## src/rtl/fetch_unit.sv

```systemverilog
// rtl/fetch_unit.sv - program counter, instruction register and instruction-memory fetch handshake
//
// Optional feature: define FETCH_BOUNDS_CHECK_EN to enable PC bounds checking
// against PC_LIMIT (out-of-range updates are dropped and raise a sticky Fault).
//
// Ports:
//   Clock        system clock, rising edge
//   Reset        asynchronous active-low reset
//   PCReset      synchronous active-low, PC <= RESET_PC
//   PCWrite      PC <= PCTarget
//   PCTarget     absolute jump target
//   PCIncrement  PC <= PC + sign-extended PCImmediate
//   PCImmediate  signed 8-bit displacement
//   IRWrite      fetch request at current PC
//   IRReset      synchronous active-low, clears INS and aborts fetch
//   MemReq       memory read request
//   MemAddr      latched read address
//   MemReady     memory data valid
//   MemData      memory read data
//   INS          instruction register
//   PC           program counter
//   FetchBusy    fetch in flight
//   Fault        sticky bounds fault (0 when bounds checking is compiled out)
module fetch_unit #(
    parameter logic [15:0] RESET_PC = 16'h0000,
    parameter logic [15:0] PC_LIMIT = 16'hFFFF
) (
    input  logic        Clock,
    input  logic        Reset,
    input  logic        PCReset,
    input  logic        PCWrite,
    input  logic [15:0] PCTarget,
    input  logic        PCIncrement,
    input  logic [7:0]  PCImmediate,
    input  logic        IRWrite,
    input  logic        IRReset,
    output logic        MemReq,
    output logic [15:0] MemAddr,
    input  logic        MemReady,
    input  logic [15:0] MemData,
    output logic [15:0] INS,
    output logic [15:0] PC,
    output logic        FetchBusy,
    output logic        Fault
);

    typedef enum logic {
        IDLE = 1'b0,
        REQ  = 1'b1
    } state_t;

    state_t      state;
    logic        pc_update;
    logic [15:0] pc_next;
    logic        pc_out_of_range;
    logic        fetch_allowed;

    // Candidate PC from write/increment; PCReset is handled in the register itself.
    always_comb begin
        pc_update = 1'b0;
        pc_next   = PC;
        if (PCWrite) begin
            pc_update = 1'b1;
            pc_next   = PCTarget;
        end else if (PCIncrement) begin
            pc_update = 1'b1;
            pc_next   = PC + {{8{PCImmediate[7]}}, PCImmediate};
        end
    end

`ifdef FETCH_BOUNDS_CHECK_EN
    // Increments are compared after 16-bit wrap, so a wrap to a low address is legal.
    assign pc_out_of_range = pc_update && (pc_next > PC_LIMIT);
    assign fetch_allowed   = !Fault;

    always_ff @(posedge Clock or negedge Reset) begin
        if (!Reset) begin
            Fault <= 1'b0;
        end else if (!PCReset) begin
            Fault <= 1'b0;
        end else if (pc_out_of_range) begin
            Fault <= 1'b1;
        end
    end
`else
    logic unused_pc_limit;
    assign unused_pc_limit = ^PC_LIMIT;
    assign pc_out_of_range = 1'b0;
    assign fetch_allowed   = 1'b1;
    assign Fault           = 1'b0;
`endif

    always_ff @(posedge Clock or negedge Reset) begin
        if (!Reset) begin
            PC <= RESET_PC;
        end else if (!PCReset) begin
            PC <= RESET_PC;
        end else if (pc_update && !pc_out_of_range) begin
            PC <= pc_next;
        end
    end

    // Fetch FSM. MemAddr captures the pre-update PC so a PC change issued in the
    // same cycle, or while waiting, never redirects the fetch in flight.
    always_ff @(posedge Clock or negedge Reset) begin
        if (!Reset) begin
            state     <= IDLE;
            MemReq    <= 1'b0;
            FetchBusy <= 1'b0;
            MemAddr   <= 16'h0000;
            INS       <= 16'h0000;
        end else if (!IRReset) begin
            state     <= IDLE;
            MemReq    <= 1'b0;
            FetchBusy <= 1'b0;
            INS       <= 16'h0000;
        end else begin
            case (state)
                IDLE: begin
                    if (IRWrite && fetch_allowed) begin
                        state     <= REQ;
                        MemReq    <= 1'b1;
                        FetchBusy <= 1'b1;
                        MemAddr   <= PC;
                    end
                end
                REQ: begin
                    if (MemReady) begin
                        state     <= IDLE;
                        MemReq    <= 1'b0;
                        FetchBusy <= 1'b0;
                        INS       <= MemData;
                    end
                end
                default: begin
                    state     <= IDLE;
                    MemReq    <= 1'b0;
                    FetchBusy <= 1'b0;
                end
            endcase
        end
    end

endmodule

```

## config.mk

```make
export PLATFORM = ihp-sg13g2
export DESIGN_NAME = fetch_unit
export DESIGN_NICKNAME = d
export VERILOG_FILES = /design/src/rtl/fetch_unit.sv
export SDC_FILE = /design/constraint.sdc
export NUM_CORES = 1
export LEC_CHECK = 0
export ABC_AREA = 1
export BUFFER_PORTS_ARGS = -buffer_cell sg13g2_buf_2
export CORE_MARGIN = 20
export CORE_UTILIZATION = 52
export CTS_BUF_LIST = sg13g2_buf_8 sg13g2_buf_16
export DETAILED_ROUTE_END_ITERATION = 10
export PLACE_DENSITY = 0.82
export RECOVER_POWER = 25
export SYNTH_ARGS = -nofsm -noshare
export SYNTH_HDL_FRONTEND = slang
export SYNTH_SLANG_ARGS = --single-unit
```

## constraint.sdc

```tcl
create_clock -name Clock -period 1.65 [get_ports Clock]
set_input_delay 0.165 -clock Clock [delete_from_list [all_inputs] [get_ports Clock]]
set_output_delay 0.165 -clock Clock [all_outputs]
set_load 0.1 [all_outputs]
```

## After elaboration in Yosys (flattened, before gate mapping)

Cells that the tools add are included.

- Memories: 0
- Logic and storage cells: 34
- Memory bits (writable): 0
- Memory bits (read-only): 0
- Input port bits: 48
- Bits in latches: 0
- Flip-flop bits (word level): 50
- Output and inout port bits: 51

- Shift-type cells: 0
- $add $sub $neg: 1
- Order comparisons: 0
- Reductions and logical operators: 4
- Equality and inequality tests: 6
- Bitwise logic cells: 1
- Multiply operators: 0
- Div/mod/pow operators: 0
- Multiplexer cells: 17

Operators by type and width:

| operator | count |
|---|---|
| $mux W16 | 7 |
| $add A16 B16 Y16 | 1 |
| $mux W1 | 8 |
| $ne A2 B1 Y1 const B | 3 |
| $ne A3 B3 Y1 const B | 2 |
| $reduce_and A2 Y1 | 3 |
| $pmux W1 S2 | 2 |
| $ne A3 B1 Y1 const B | 1 |
| $reduce_and A3 Y1 | 1 |
| $not A1 Y1 | 1 |

## Logic depth before layout (Yosys ltp)

Gate-level depths: netlist of run 1.

- Word-level depth: 5
- Mapped depth: 20
- Gate-level depth less buffers: 20

## Worst setup path after synthesis of run 1

Ideal clock, no wire load.

- Kind: register -> register
- From: reg PC[0]
- To: reg PC[14]
- Arrival: 1,745 ps
- Setup time: 120 ps
- Data required time: 1,530 ps
- Buffers on the path: 0
- Period minus slack after synthesis: 1,865 ps
- Path slack: -215 ps
- Stages on the path, launching flop included: 20
- Cells stage by stage: dfrbpq_1 -> nand2_2 -> o21ai_1 -> nand2_1 -> nand2_2 -> nand2_2 -> nand2_2 -> nand2_2 -> nand3_1 -> nand3_1 -> nand2_2 -> o21ai_1 -> nor2_2 -> nand3_1 -> nand2_2 -> nand2_2 -> nand3_1 -> nand3_1 -> nand2b_2 -> nand2_2

- Cells in the longest elaborated chain, start to end: 5

Ends and longest elaborated chain:

| element | line | text |
|---|---|---|
| from (decl) | 42 | `output logic [15:0] PC,` |
| from (signal assigned) | 99 | `PC <= pc_next;` |
| $add A16 B16 Y16 | 67 | `pc_next = PC + {{8{PCImmediate[7]}}, PCImmediate};` |
| $mux W16 | 65 | `end else if (PCIncrement) begin` |
| $mux W16 | 62 | `if (PCWrite) begin` |
| $mux W16 | 98 | `end else if (pc_update && !pc_out_of_range) begin` |
| $mux W16 | 96 | `end else if (!PCReset) begin` |

Every way passes these cells. The select of a mux whose other input is x is not followed.
A chain may end at the register's enable or synchronous reset.

## Worst setup path in the final report of run 1

- From: reg PC[1]
- To: reg PC[10]

The elaborated chain is that of the path after synthesis.

==> results.cfg, run 1 <==
[status]
violations = setup timing
outcome = finished, violations left

[synthesis]
synth_warnings = 1
synth_fp_nets = 386
ys_types = 24
netlist_area_sq_um = 4930
yosysSeqAreaShare_pct = 49.7
synthFlopType = dfrbpq_1
ys_seq_elements = 50
postSynthCellCount = 338
avgSynthCellArea_sq_um = 14.6

[setup_path]
critical_path.cell_chain = nor2_2 > o21ai_1 > nand2_1 > nand2_2 > nand2_2 > nand2_2 > nand2_2 > nand3_1 > nand3_1 > nand2_2 > o21ai_1 > nor2_2 > buf_1 > a21o_1 > xnor2_1 > a21o_1 > o21ai_1
endpoint_kind = flip-flop
worstPathArrival_ns = 1.70
critPathRequiredTime_ns = 1.69
crit_top_cell = nand2_2
critPathSlowestCell = dfrbpq_2
max_stage_delay_ns = 0.20
path_class = flip-flop to flip-flop
crit_fanout = 4
startpoint_type = flip-flop

[final_layout]
syn2layout_area_growth_pct = 26.7
final_area_sq_um = 6250
num_antenna_cells = 0
final_layout_size_suffix_gt1_share_pct = 26.3
final_common_cell = buf_2
final_cell_mix = buf_2 (97), o21ai_1 (63), inv_1 (55)
nets = 519

[grt]
grt_remaining_overflow = 0
grt_pass1_vias = 2613
track_usage_pct = 7.98
grt_start_max_net_pins = 9
antenna_found_initial = 0
grt_pass1_wl_mm = 16.9

[floorplanning]
core_area_sq_um = 9160
rows = 25
die_h_microns = 137
initial_core_util_pct = 53.8
die-width_microns = 137
die_area_sq_um = 18900
n_tap_cell = 0
pin_count = 99

[power_and_ir_drop]
leakage_nw = 220
ir_worst_vdd_mv = 7.80
cellPowerDensity_nw_per_um2 = 599
p_total_mw = 3.74

[timing]
maxSlewViolCount = 0
skew_ns = 0.00214
clock.fmax_ghz = 0.602
finalWorstSetupSlack_ns = -0.0110
period_needed_ns = 1.66
min_period_over_period_pct = 101
grt_setup_unrepaired = true
tightest_slew_ns = 0.336
slew_headroom_pct = 86.6
drv_fanout = 0
setup_viol = 1
hold_viol = 0

[drt]
route.detailed.drc = 0
ant_nets = 0
drtIter0Drc = 211
first_pass_iters = 4
vias = 2620
wl_metal2_mm = 6.52
wl_metal3_mm = 3.99
avgRoutedWirePerCell_microns = 23.0
highest_layer = Metal4
wl_metal4_microns = 396
viasPerCell = 5.52
wirelength_mm = 10.9

[placement]
port_buffers = 97
routabilityCongestion = 0.516
placed_area_sq_um = 5920
dp_slack_ns = -0.00394
dpl.hpwl_mm = 8.77

[clocking]
cts_buffer_depth = 2
cts_buffers = 9
root_buffer = buf_8
cts.sinks = 50
clock_latency_ns = 0.17
htree_levels = 3
clk_pin_slew_ns = 0.03
cts_tree = done
postCtsHoldBufs = 0

[worst_hold_path]
worst_hold_path_type = input port to flip-flop

[run]
cap_violations = 0
==> synthesized netlist by cell type (all sizes together) (2+ instances only) <==
master | number | area [sq um]
nor3 | 2 | 18.1
nor2 | 13 | 102
inv | 49 | 267
nand2b | 14 | 132
a21oi | 8 | 72.6
mux2 | 3 | 54.4
o21ai | 63 | 572
buf | 18 | 142
xnor2 | 9 | 131
nand2 | 52 | 410
xor2 | 9 | 131
nand3 | 38 | 345
a21o | 3 | 38.1
dfrbpq | 50 | 2450
and2 | 3 | 27.2
==> power by group <==
part	switching, mW	internal (mW)	total (mW)
Clock	0.300	0.412	0.713
Combinational	0.840	0.277	1.12
Sequential	0.0689	1.84	1.91
==> routing by layer <==
metal,GRT usage (%),up-vias
Metal5,0,-
Metal1,-,1393
Metal4,0,0
Metal2,23.4,1169
Metal3,10.2,58
==> per-stage QoR <==
| stage | util, % | hold WS [ns] | setup TNS (ns) | std cells |
|---|---|---|---|---|
| after detailed placement | 64.6 | 0.284 | -0.00403 | 448 |
| after CTS | 67.6 | 0.152 | 0 | 468 |
| after global routing | 68.2 | 0.153 | -0.689 | 475 |
| after global placement | 64.6 | 0.277 | 0 | 448 |
| final | 68.2 | 0.164 | -0.0110 | 475 |
| after floorplan | - | 0.262 | -0.0434 | 338 |
==> timing repair <==
item,in CTS,in global routing
pin swaps,4,9
setup buffers,5,7
setup endpoints to repair,1,6
gates resized for setup,0,2
==> worst paths after layout <==
kind / to / slack (ns) / depth (start not counted) / from
max: PC[10]$_DFFE_PN0P_ / -0.01 / 17 / PC[1]$_DFFE_PN0P_
min: INS[7]$_DFFE_PN0P_ / 0.16 / 3 / MemData[7]
max reg2reg: PC[10]$_DFFE_PN0P_ / -0.01 / 17 / PC[1]$_DFFE_PN0P_
min reg2reg: MemAddr[4]$_DFFE_PN0P_ / 0.29 / 2 / MemAddr[4]$_DFFE_PN0P_
max in group asynchronous: PC[5]$_DFFE_PN0P_ / 0.77 / 3 / Reset
min in group asynchronous: INS[12]$_DFFE_PN0P_ / 0.32 / 1 / Reset
==> kinds of logic (layout without fill, tap and decap cells) <==
logic type | after synthesis | in the layout | share of synthesized area, %
AO/OA/AOI/OAI | 75 | 75 | 14.1
other | 1 | 1 | 0.147
buffers and inverters | 67 | 204 | 8.28
flip-flops | 50 | 50 | 49.7
AND/OR/NAND/NOR | 124 | 124 | 21.4
XOR/XNOR | 18 | 18 | 5.30
multiplexers | 3 | 3 | 1.10
==> state kept, by name (all words and copies together), names as in the netlist <==
signal and flops:
PC 16, MemAddr 16, state 1, INS 16, FetchBusy 1
==> cell type report <==
cell class	instances	area, sq um
inverters	49	267
repair buffers	140	1200
fillers	468	2910
clock inverters	6	32.7
flip-flops and latches	50	2460
tie cells	1	7.26
multi-input cells	220	2080
clock buffers	9	212
==> worst max-delay path, delay by kind of cell (launching register included) <==
| kind | cells | cell delay [ns] |
|---|---|---|
| and+or+nand+nor | 10 | 0.63 |
| buffers and inverters | 1 | 0.07 |
| AOI/OAI and AO/OA | 5 | 0.54 |
| DFF | 1 | 0.20 |
| xor gates and xnor gates | 1 | 0.10 |
Note: power is estimated with default switching activity, not from simulation.
==> inputs of run 2 (changes only) <==
- SETUP_SLACK_MARGIN: default -> 0.05
==> run 2 against run 1 <==
Net effect: fmax grew 4.7%; combinational power about the same; largest power group unchanged; worst hold slack about the same; via count shrank 2.0%; non-clock buffer count increased by 11; register-to-register slack improved by 0.07 ns; largest cell class unchanged; the flow now finishes without violations.
==> results.cfg, run 2 (synthesis gave the netlist of run 1 again) <==
[setup_path]
endpoint_kind = flip-flop
max_stage_delay_ns = 0.20
critPathSlowestCell = dfrbpq_2
critical_path.cell_chain = nor2_2 > o21ai_1 > nand2_1 > nand2_2 > nand2_2 > nand2_2 > nand2_2 > nand3_1 > nand3_1 > nand2_2 > nand3_1 > nand2_2 > nand3_1 > nand2_2 > nand3_1 > nand2_1 > nand2_2 > nand3_1 > nand2_1 > nand2_1
crit_family = simple AND/OR/NAND/NOR gates
reg2reg_to = PC[15]$_DFFE_PN0P_
startpoint_type = flip-flop
crit_buf_inv = 0
r2r_setup_slack_ns = 0.06
critPathRequiredTime_ns = 1.71
crit_top_cell = nand2_2
r2r_start = PC[1]$_DFFE_PN0P_
path_class = flip-flop to flip-flop
worstPathArrival_ns = 1.65
crit_fanout = 4
ff2ff_path_depth = 20

[status]
outcome = finished, final reports clean

[grt]
grt_pass1_wl_mm = 16.7
track_usage_pct = 7.83
use_metal4_pct = 0
metal2_usage_pct = 22.4
grt_start_max_net_pins = 9
grt_use_metal3_pct = 10.5
grt.busiest_layer = Metal2
grt_remaining_overflow = 0
antenna_found_initial = 0
grt_pass1_vias = 2503

[clocking]
cts_tree = done
cts_buffers = 9
clock_latency_ns = 0.17
postCtsHoldBufs = 0
htree_levels = 3
clk_pin_slew_ns = 0.03
cts_buffer_depth = 2
cts.sinks = 50
root_buffer = buf_8

[drt]
viasPerCell = 5.28
first_pass_iters = 4
vias = 2568
ant_nets = 0
wirelength_mm = 10.9
route.detailed.drc = 0
avgRoutedWirePerCell_microns = 22.4
drtIter0Drc = 162

[final_layout]
nets = 530
num_antenna_cells = 0
utilization_pct = 69.3
final_layout_size_suffix_gt1_share_pct = 27.0
top_regs = INS (16), MemAddr (16), PC (16)
final_cells = 486
final_common_cell = buf_2
final_cell_mix = buf_2 (99), o21ai_1 (63), inv_1 (55)
syn2layout_area_growth_pct = 28.7

[worst_hold_path]
holdPathStages = 3
hold_start = MemData[10]
hold_end = INS[10]$_DFFE_PN0P_
worst_hold_path_type = input port to flip-flop

[timing]
min_period_over_period_pct = 96.1
drv_fanout = 0
slew_headroom_pct = 89.8
maxSlewViolCount = 0
clock.fmax_ghz = 0.630
hold_viol = 0
setup_viol = 0
tightest_slew_ns = 0.256
period_needed_ns = 1.59
skew_ns = 0.00411
grt_setup_unrepaired = true
finalWorstSetupSlack_ns = 0.0637

[floorplanning]
pin_count = 99
die-width_microns = 137
die_h_microns = 137
core_area_sq_um = 9160
n_tap_cell = 0
initial_core_util_pct = 53.8
die_area_sq_um = 18900
rows = 25

[placement]
dp_cells = 450
dp_slack_ns = -0.0145
port_buffers = 97
routabilityCongestion = 0.529
dpl.hpwl_mm = 8.63

[run]
cap_violations = 0

[power_and_ir_drop]
leakage_nw = 214
cellPowerDensity_nw_per_um2 = 593
ir_worst_vdd_mv = 31.6
[run 2: changes by cell type in the layout (fill, tap and decap cells not counted), sizes merged]
cell	delta
buf	+11
[run 2: repair_timing]
item	CTS	global route
setup endpoints to repair	2	6
setup buffers	14	10
hold endpoints to repair	0	0
gates resized for setup	1	5
pin swaps	1	1
[run 2: routing by layer]
| layer | vias to the layer above | routed length [microns] |
|---|---|---|
| Metal5 | - | 0 |
| Metal4 | 0 | 127 |
| Metal1 | 1417 | - |
| Metal2 | 1123 | 6660 |
| Metal3 | 28 | 4080 |
[run 2: cell type report]
cell class / count / area, sq um
flip-flops and latches: 50 / 2460
fillers: 469 / 2820
inverters: 49 / 267
multi-input cells: 220 / 2090
tie cells: 1 / 7.26
clock buffers: 9 / 212
clock inverters: 6 / 32.7
repair buffers: 151 / 1280
[run 2: worst reg2reg max path, delay by kind of cell, from the launching register on]
| family | cells | stage delay (ns) |
|---|---|---|
| AND/OR/NAND/NOR | 19 | 1.17 |
| flip-flops | 1 | 0.20 |
| AO/OA/AOI/OAI | 1 | 0.12 |
[run 2: worst max-delay path by stage]
stage | from | end | slack [ns] | depth (start not counted)
2_1_floorplan | PC[0]$_DFFE_PN0P_ | PC[14]$_DFFE_PN0P_ | -0.02 | 19
5_1_grt | PC[1]$_DFFE_PN0P_ | PC[15]$_DFFE_PN0P_ | -0.09 | 20
3_5_place_dp | PCImmediate[0] | PC[15]$_DFFE_PN0P_ | -0.01 | 21
4_1_cts | PC[0]$_DFFE_PN0P_ | PC[15]$_DFFE_PN0P_ | 0.05 | 20
6_report | PC[1]$_DFFE_PN0P_ | PC[15]$_DFFE_PN0P_ | 0.06 | 20
3_3_place_gp | PCImmediate[1] | PC[14]$_DFFE_PN0P_ | 0.06 | 21
[run 2: per-stage QoR]
step | hold slack [ns] | instance area, sq um | power [mW] | TNS (ns)
after floorplan | 0.262 | 4940 | 2.76 | -0.0387
after global placement | 0.278 | 5930 | 3.01 | 0
after detailed placement | 0.280 | 5930 | 3.03 | -0.0145
after CTS | 0.155 | 6280 | 3.76 | 0
after global routing | 0.157 | 6350 | 3.89 | -0.257
final | 0.164 | 6350 | 3.76 | 0
[run 2: power breakdown]
group          internal, mW  total, mW  switching, mW
Combinational         0.285       1.13          0.840
Clock                 0.413      0.723          0.310
Sequential             1.84       1.91         0.0712
==> inputs of run 3 (changes only) <==
- CORE_MARGIN: 20 -> default
- CTS_BUF_LIST: sg13g2_buf_8 sg13g2_buf_16 -> default
==> run 3 against run 2 <==
Net effect: the flow now finishes with violations (setup timing); register-to-register slack got worse by 0.08 ns; largest power group unchanged; clock skew grew 0.0015 ns; non-clock buffer count down 15; combinational power is essentially flat; die area fell by 7.1%; global-route usage up 0.68 points; critical endpoint is now PC[12]$_DFFE_PN0P_; sequential power hardly changed; wire length is 1.9% lower; first-iteration DRC count is 3.1% higher; cell count fell by 3.1%; via count is 1.1% higher.
==> results.cfg, run 3 (synthesis gave the netlist of run 1 again) <==
[status]
outcome = finished, violations left
violations = setup timing

[power_and_ir_drop]
power.switching_mw = 1.18
cellPowerDensity_nw_per_um2 = 569
pwr-share-comb_pct = 31.7
ir_worst_vdd_mv = 6.00
p_total_mw = 3.50
internal_power_mw = 2.32
p_seq_share_pct = 54.5
leakage_nw = 222
power_frac_clock_pct = 13.8
swShare_pct = 33.6

[final_layout]
final_cells = 471
top_regs = INS (16), MemAddr (16), PC (16)
final_area_sq_um = 6150
final_cell_mix = buf_2 (99), o21ai_1 (63), inv_1 (55)
final_common_cell = buf_2
final_layout_size_suffix_gt1_share_pct = 27.4
nets = 515
utilization_pct = 67.1
num_antenna_cells = 0
syn2layout_area_growth_pct = 24.6

[floorplanning]
rows = 25
pin_count = 99
initial_core_util_pct = 53.8
core_area_sq_um = 9160
die_h_microns = 132
die_area_sq_um = 17500
n_tap_cell = 0
die-width_microns = 132

[timing]
min_period_over_period_pct = 101
slew_headroom_pct = 85.2
skew_ns = 0.00561
drv_fanout = 0
tightest_slew_ns = 0.370
maxSlewViolCount = 0
whs_ns = 0.0962
clock.fmax_ghz = 0.599
hold_viol = 0
grt_setup_unrepaired = true
final.setup.tns_ns = -0.0194
finalWorstSetupSlack_ns = -0.0194
setup_viol = 1
period_needed_ns = 1.67

[setup_path]
path_class = flip-flop to flip-flop
endpoint_kind = flip-flop
worstPathArrival_ns = 1.78
startpoint_type = flip-flop
critPathRequiredTime_ns = 1.76
r2r_setup_slack_ns = -0.02
crit_fanout = 4

[clocking]
root_buffer = buf_4
cts.sinks = 50
cts_tree = done
cts_buffer_depth = 2
clk_pin_slew_ns = 0.05
htree_levels = 3
cts_buffers = 9
postCtsHoldBufs = 0
clock_latency_ns = 0.23

[drt]
first_pass_iters = 4
viasPerCell = 5.51
wl_metal4_microns = 355
avgRoutedWirePerCell_microns = 22.6
highest_layer = Metal5
wirelength_mm = 10.7
route.detailed.drc = 0
wl_metal2_mm = 6.37
vias = 2596
ant_nets = 0
wl_metal3_mm = 3.94
drtIter0Drc = 167

[placement]
dp_slack_ns = -0.0191
port_buffers = 97
routabilityCongestion = 0.500
placed_area_sq_um = 5900
dp_cells = 447
dpl.hpwl_mm = 8.54

[grt]
grt_remaining_overflow = 0
antenna_found_initial = 0
track_usage_pct = 8.51
grt_start_max_net_pins = 9
grt_pass1_vias = 2553
grt_pass1_wl_mm = 16.6

[run]
cap_violations = 0

[worst_hold_path]
worst_hold_path_type = input port to flip-flop
[run 3: routing by layer]
metal   vias up  GRT usage (%)
Metal1     1386              -
Metal3       57           11.0
Metal2     1151           24.6
Metal4        2          0.269
Metal5        -              0
[run 3: area by class of cell]
class                           instances  area [sq um]
Fill cell                             491          3020
Sequential cell                        50          2460
Multi-Input combinational cell        220          2080
Timing Repair Buffer                  136          1170
Inverter                               49           267
Clock buffer                            9           131
Clock inverter                          6          32.7
Tie cell                                1          7.26
[run 3: worst paths after layout]
path,from,end,cells past startpoint
min in group asynchronous,Reset,MemAddr[7]$_DFFE_PN0P_,1
hold / removal,MemData[12],INS[12]$_DFFE_PN0P_,3
setup / recovery,PC[2]$_DFFE_PN0P_,PC[12]$_DFFE_PN0P_,18
hold reg to reg,MemAddr[3]$_DFFE_PN0P_,MemAddr[3]$_DFFE_PN0P_,2
setup reg to reg,PC[2]$_DFFE_PN0P_,PC[12]$_DFFE_PN0P_,18
max in group asynchronous,Reset,MemAddr[1]$_DFFE_PN0P_,3
[run 3: worst max-delay path, stage by stage (launching register included)]
cell      delay (ns)
dfrbpq_2        0.21
xor2_1          0.16
nand2_1         0.11
nand2_2         0.05
nand2_2         0.05
nand2_2         0.05
nand2_2         0.05
nand3_1         0.06
nand3_1         0.10
nand2_2         0.06
o21ai_1         0.10
nor2_2          0.08
nand3_1         0.09
nand2_2         0.06
buf_2           0.09
a21oi_2         0.06
o21ai_1         0.05
nand2b_1        0.08
o21ai_1         0.04
[run 3: what timing repair did]
item	CTS	global route
endpoints found under the setup margin	2	7
setup buffers	1	8
pin swaps	1	5
cloned	0	0
resized for setup	0	4
[run 3: power groups by stage]
| stage | combinational [mW] | sequential [mW] | clock [mW] |
|---|---|---|---|
| 3_3_place_gp | 1.08 | 1.93 | 0 |
| 6_report | 1.11 | 1.91 | 0.482 |
| 5_1_grt | 1.18 | 1.92 | 0.542 |
| 3_5_place_dp | 1.09 | 1.93 | 0 |
| 4_1_cts | 1.09 | 1.91 | 0.495 |
| 2_1_floorplan | 0.308 | 2.45 | 0 |
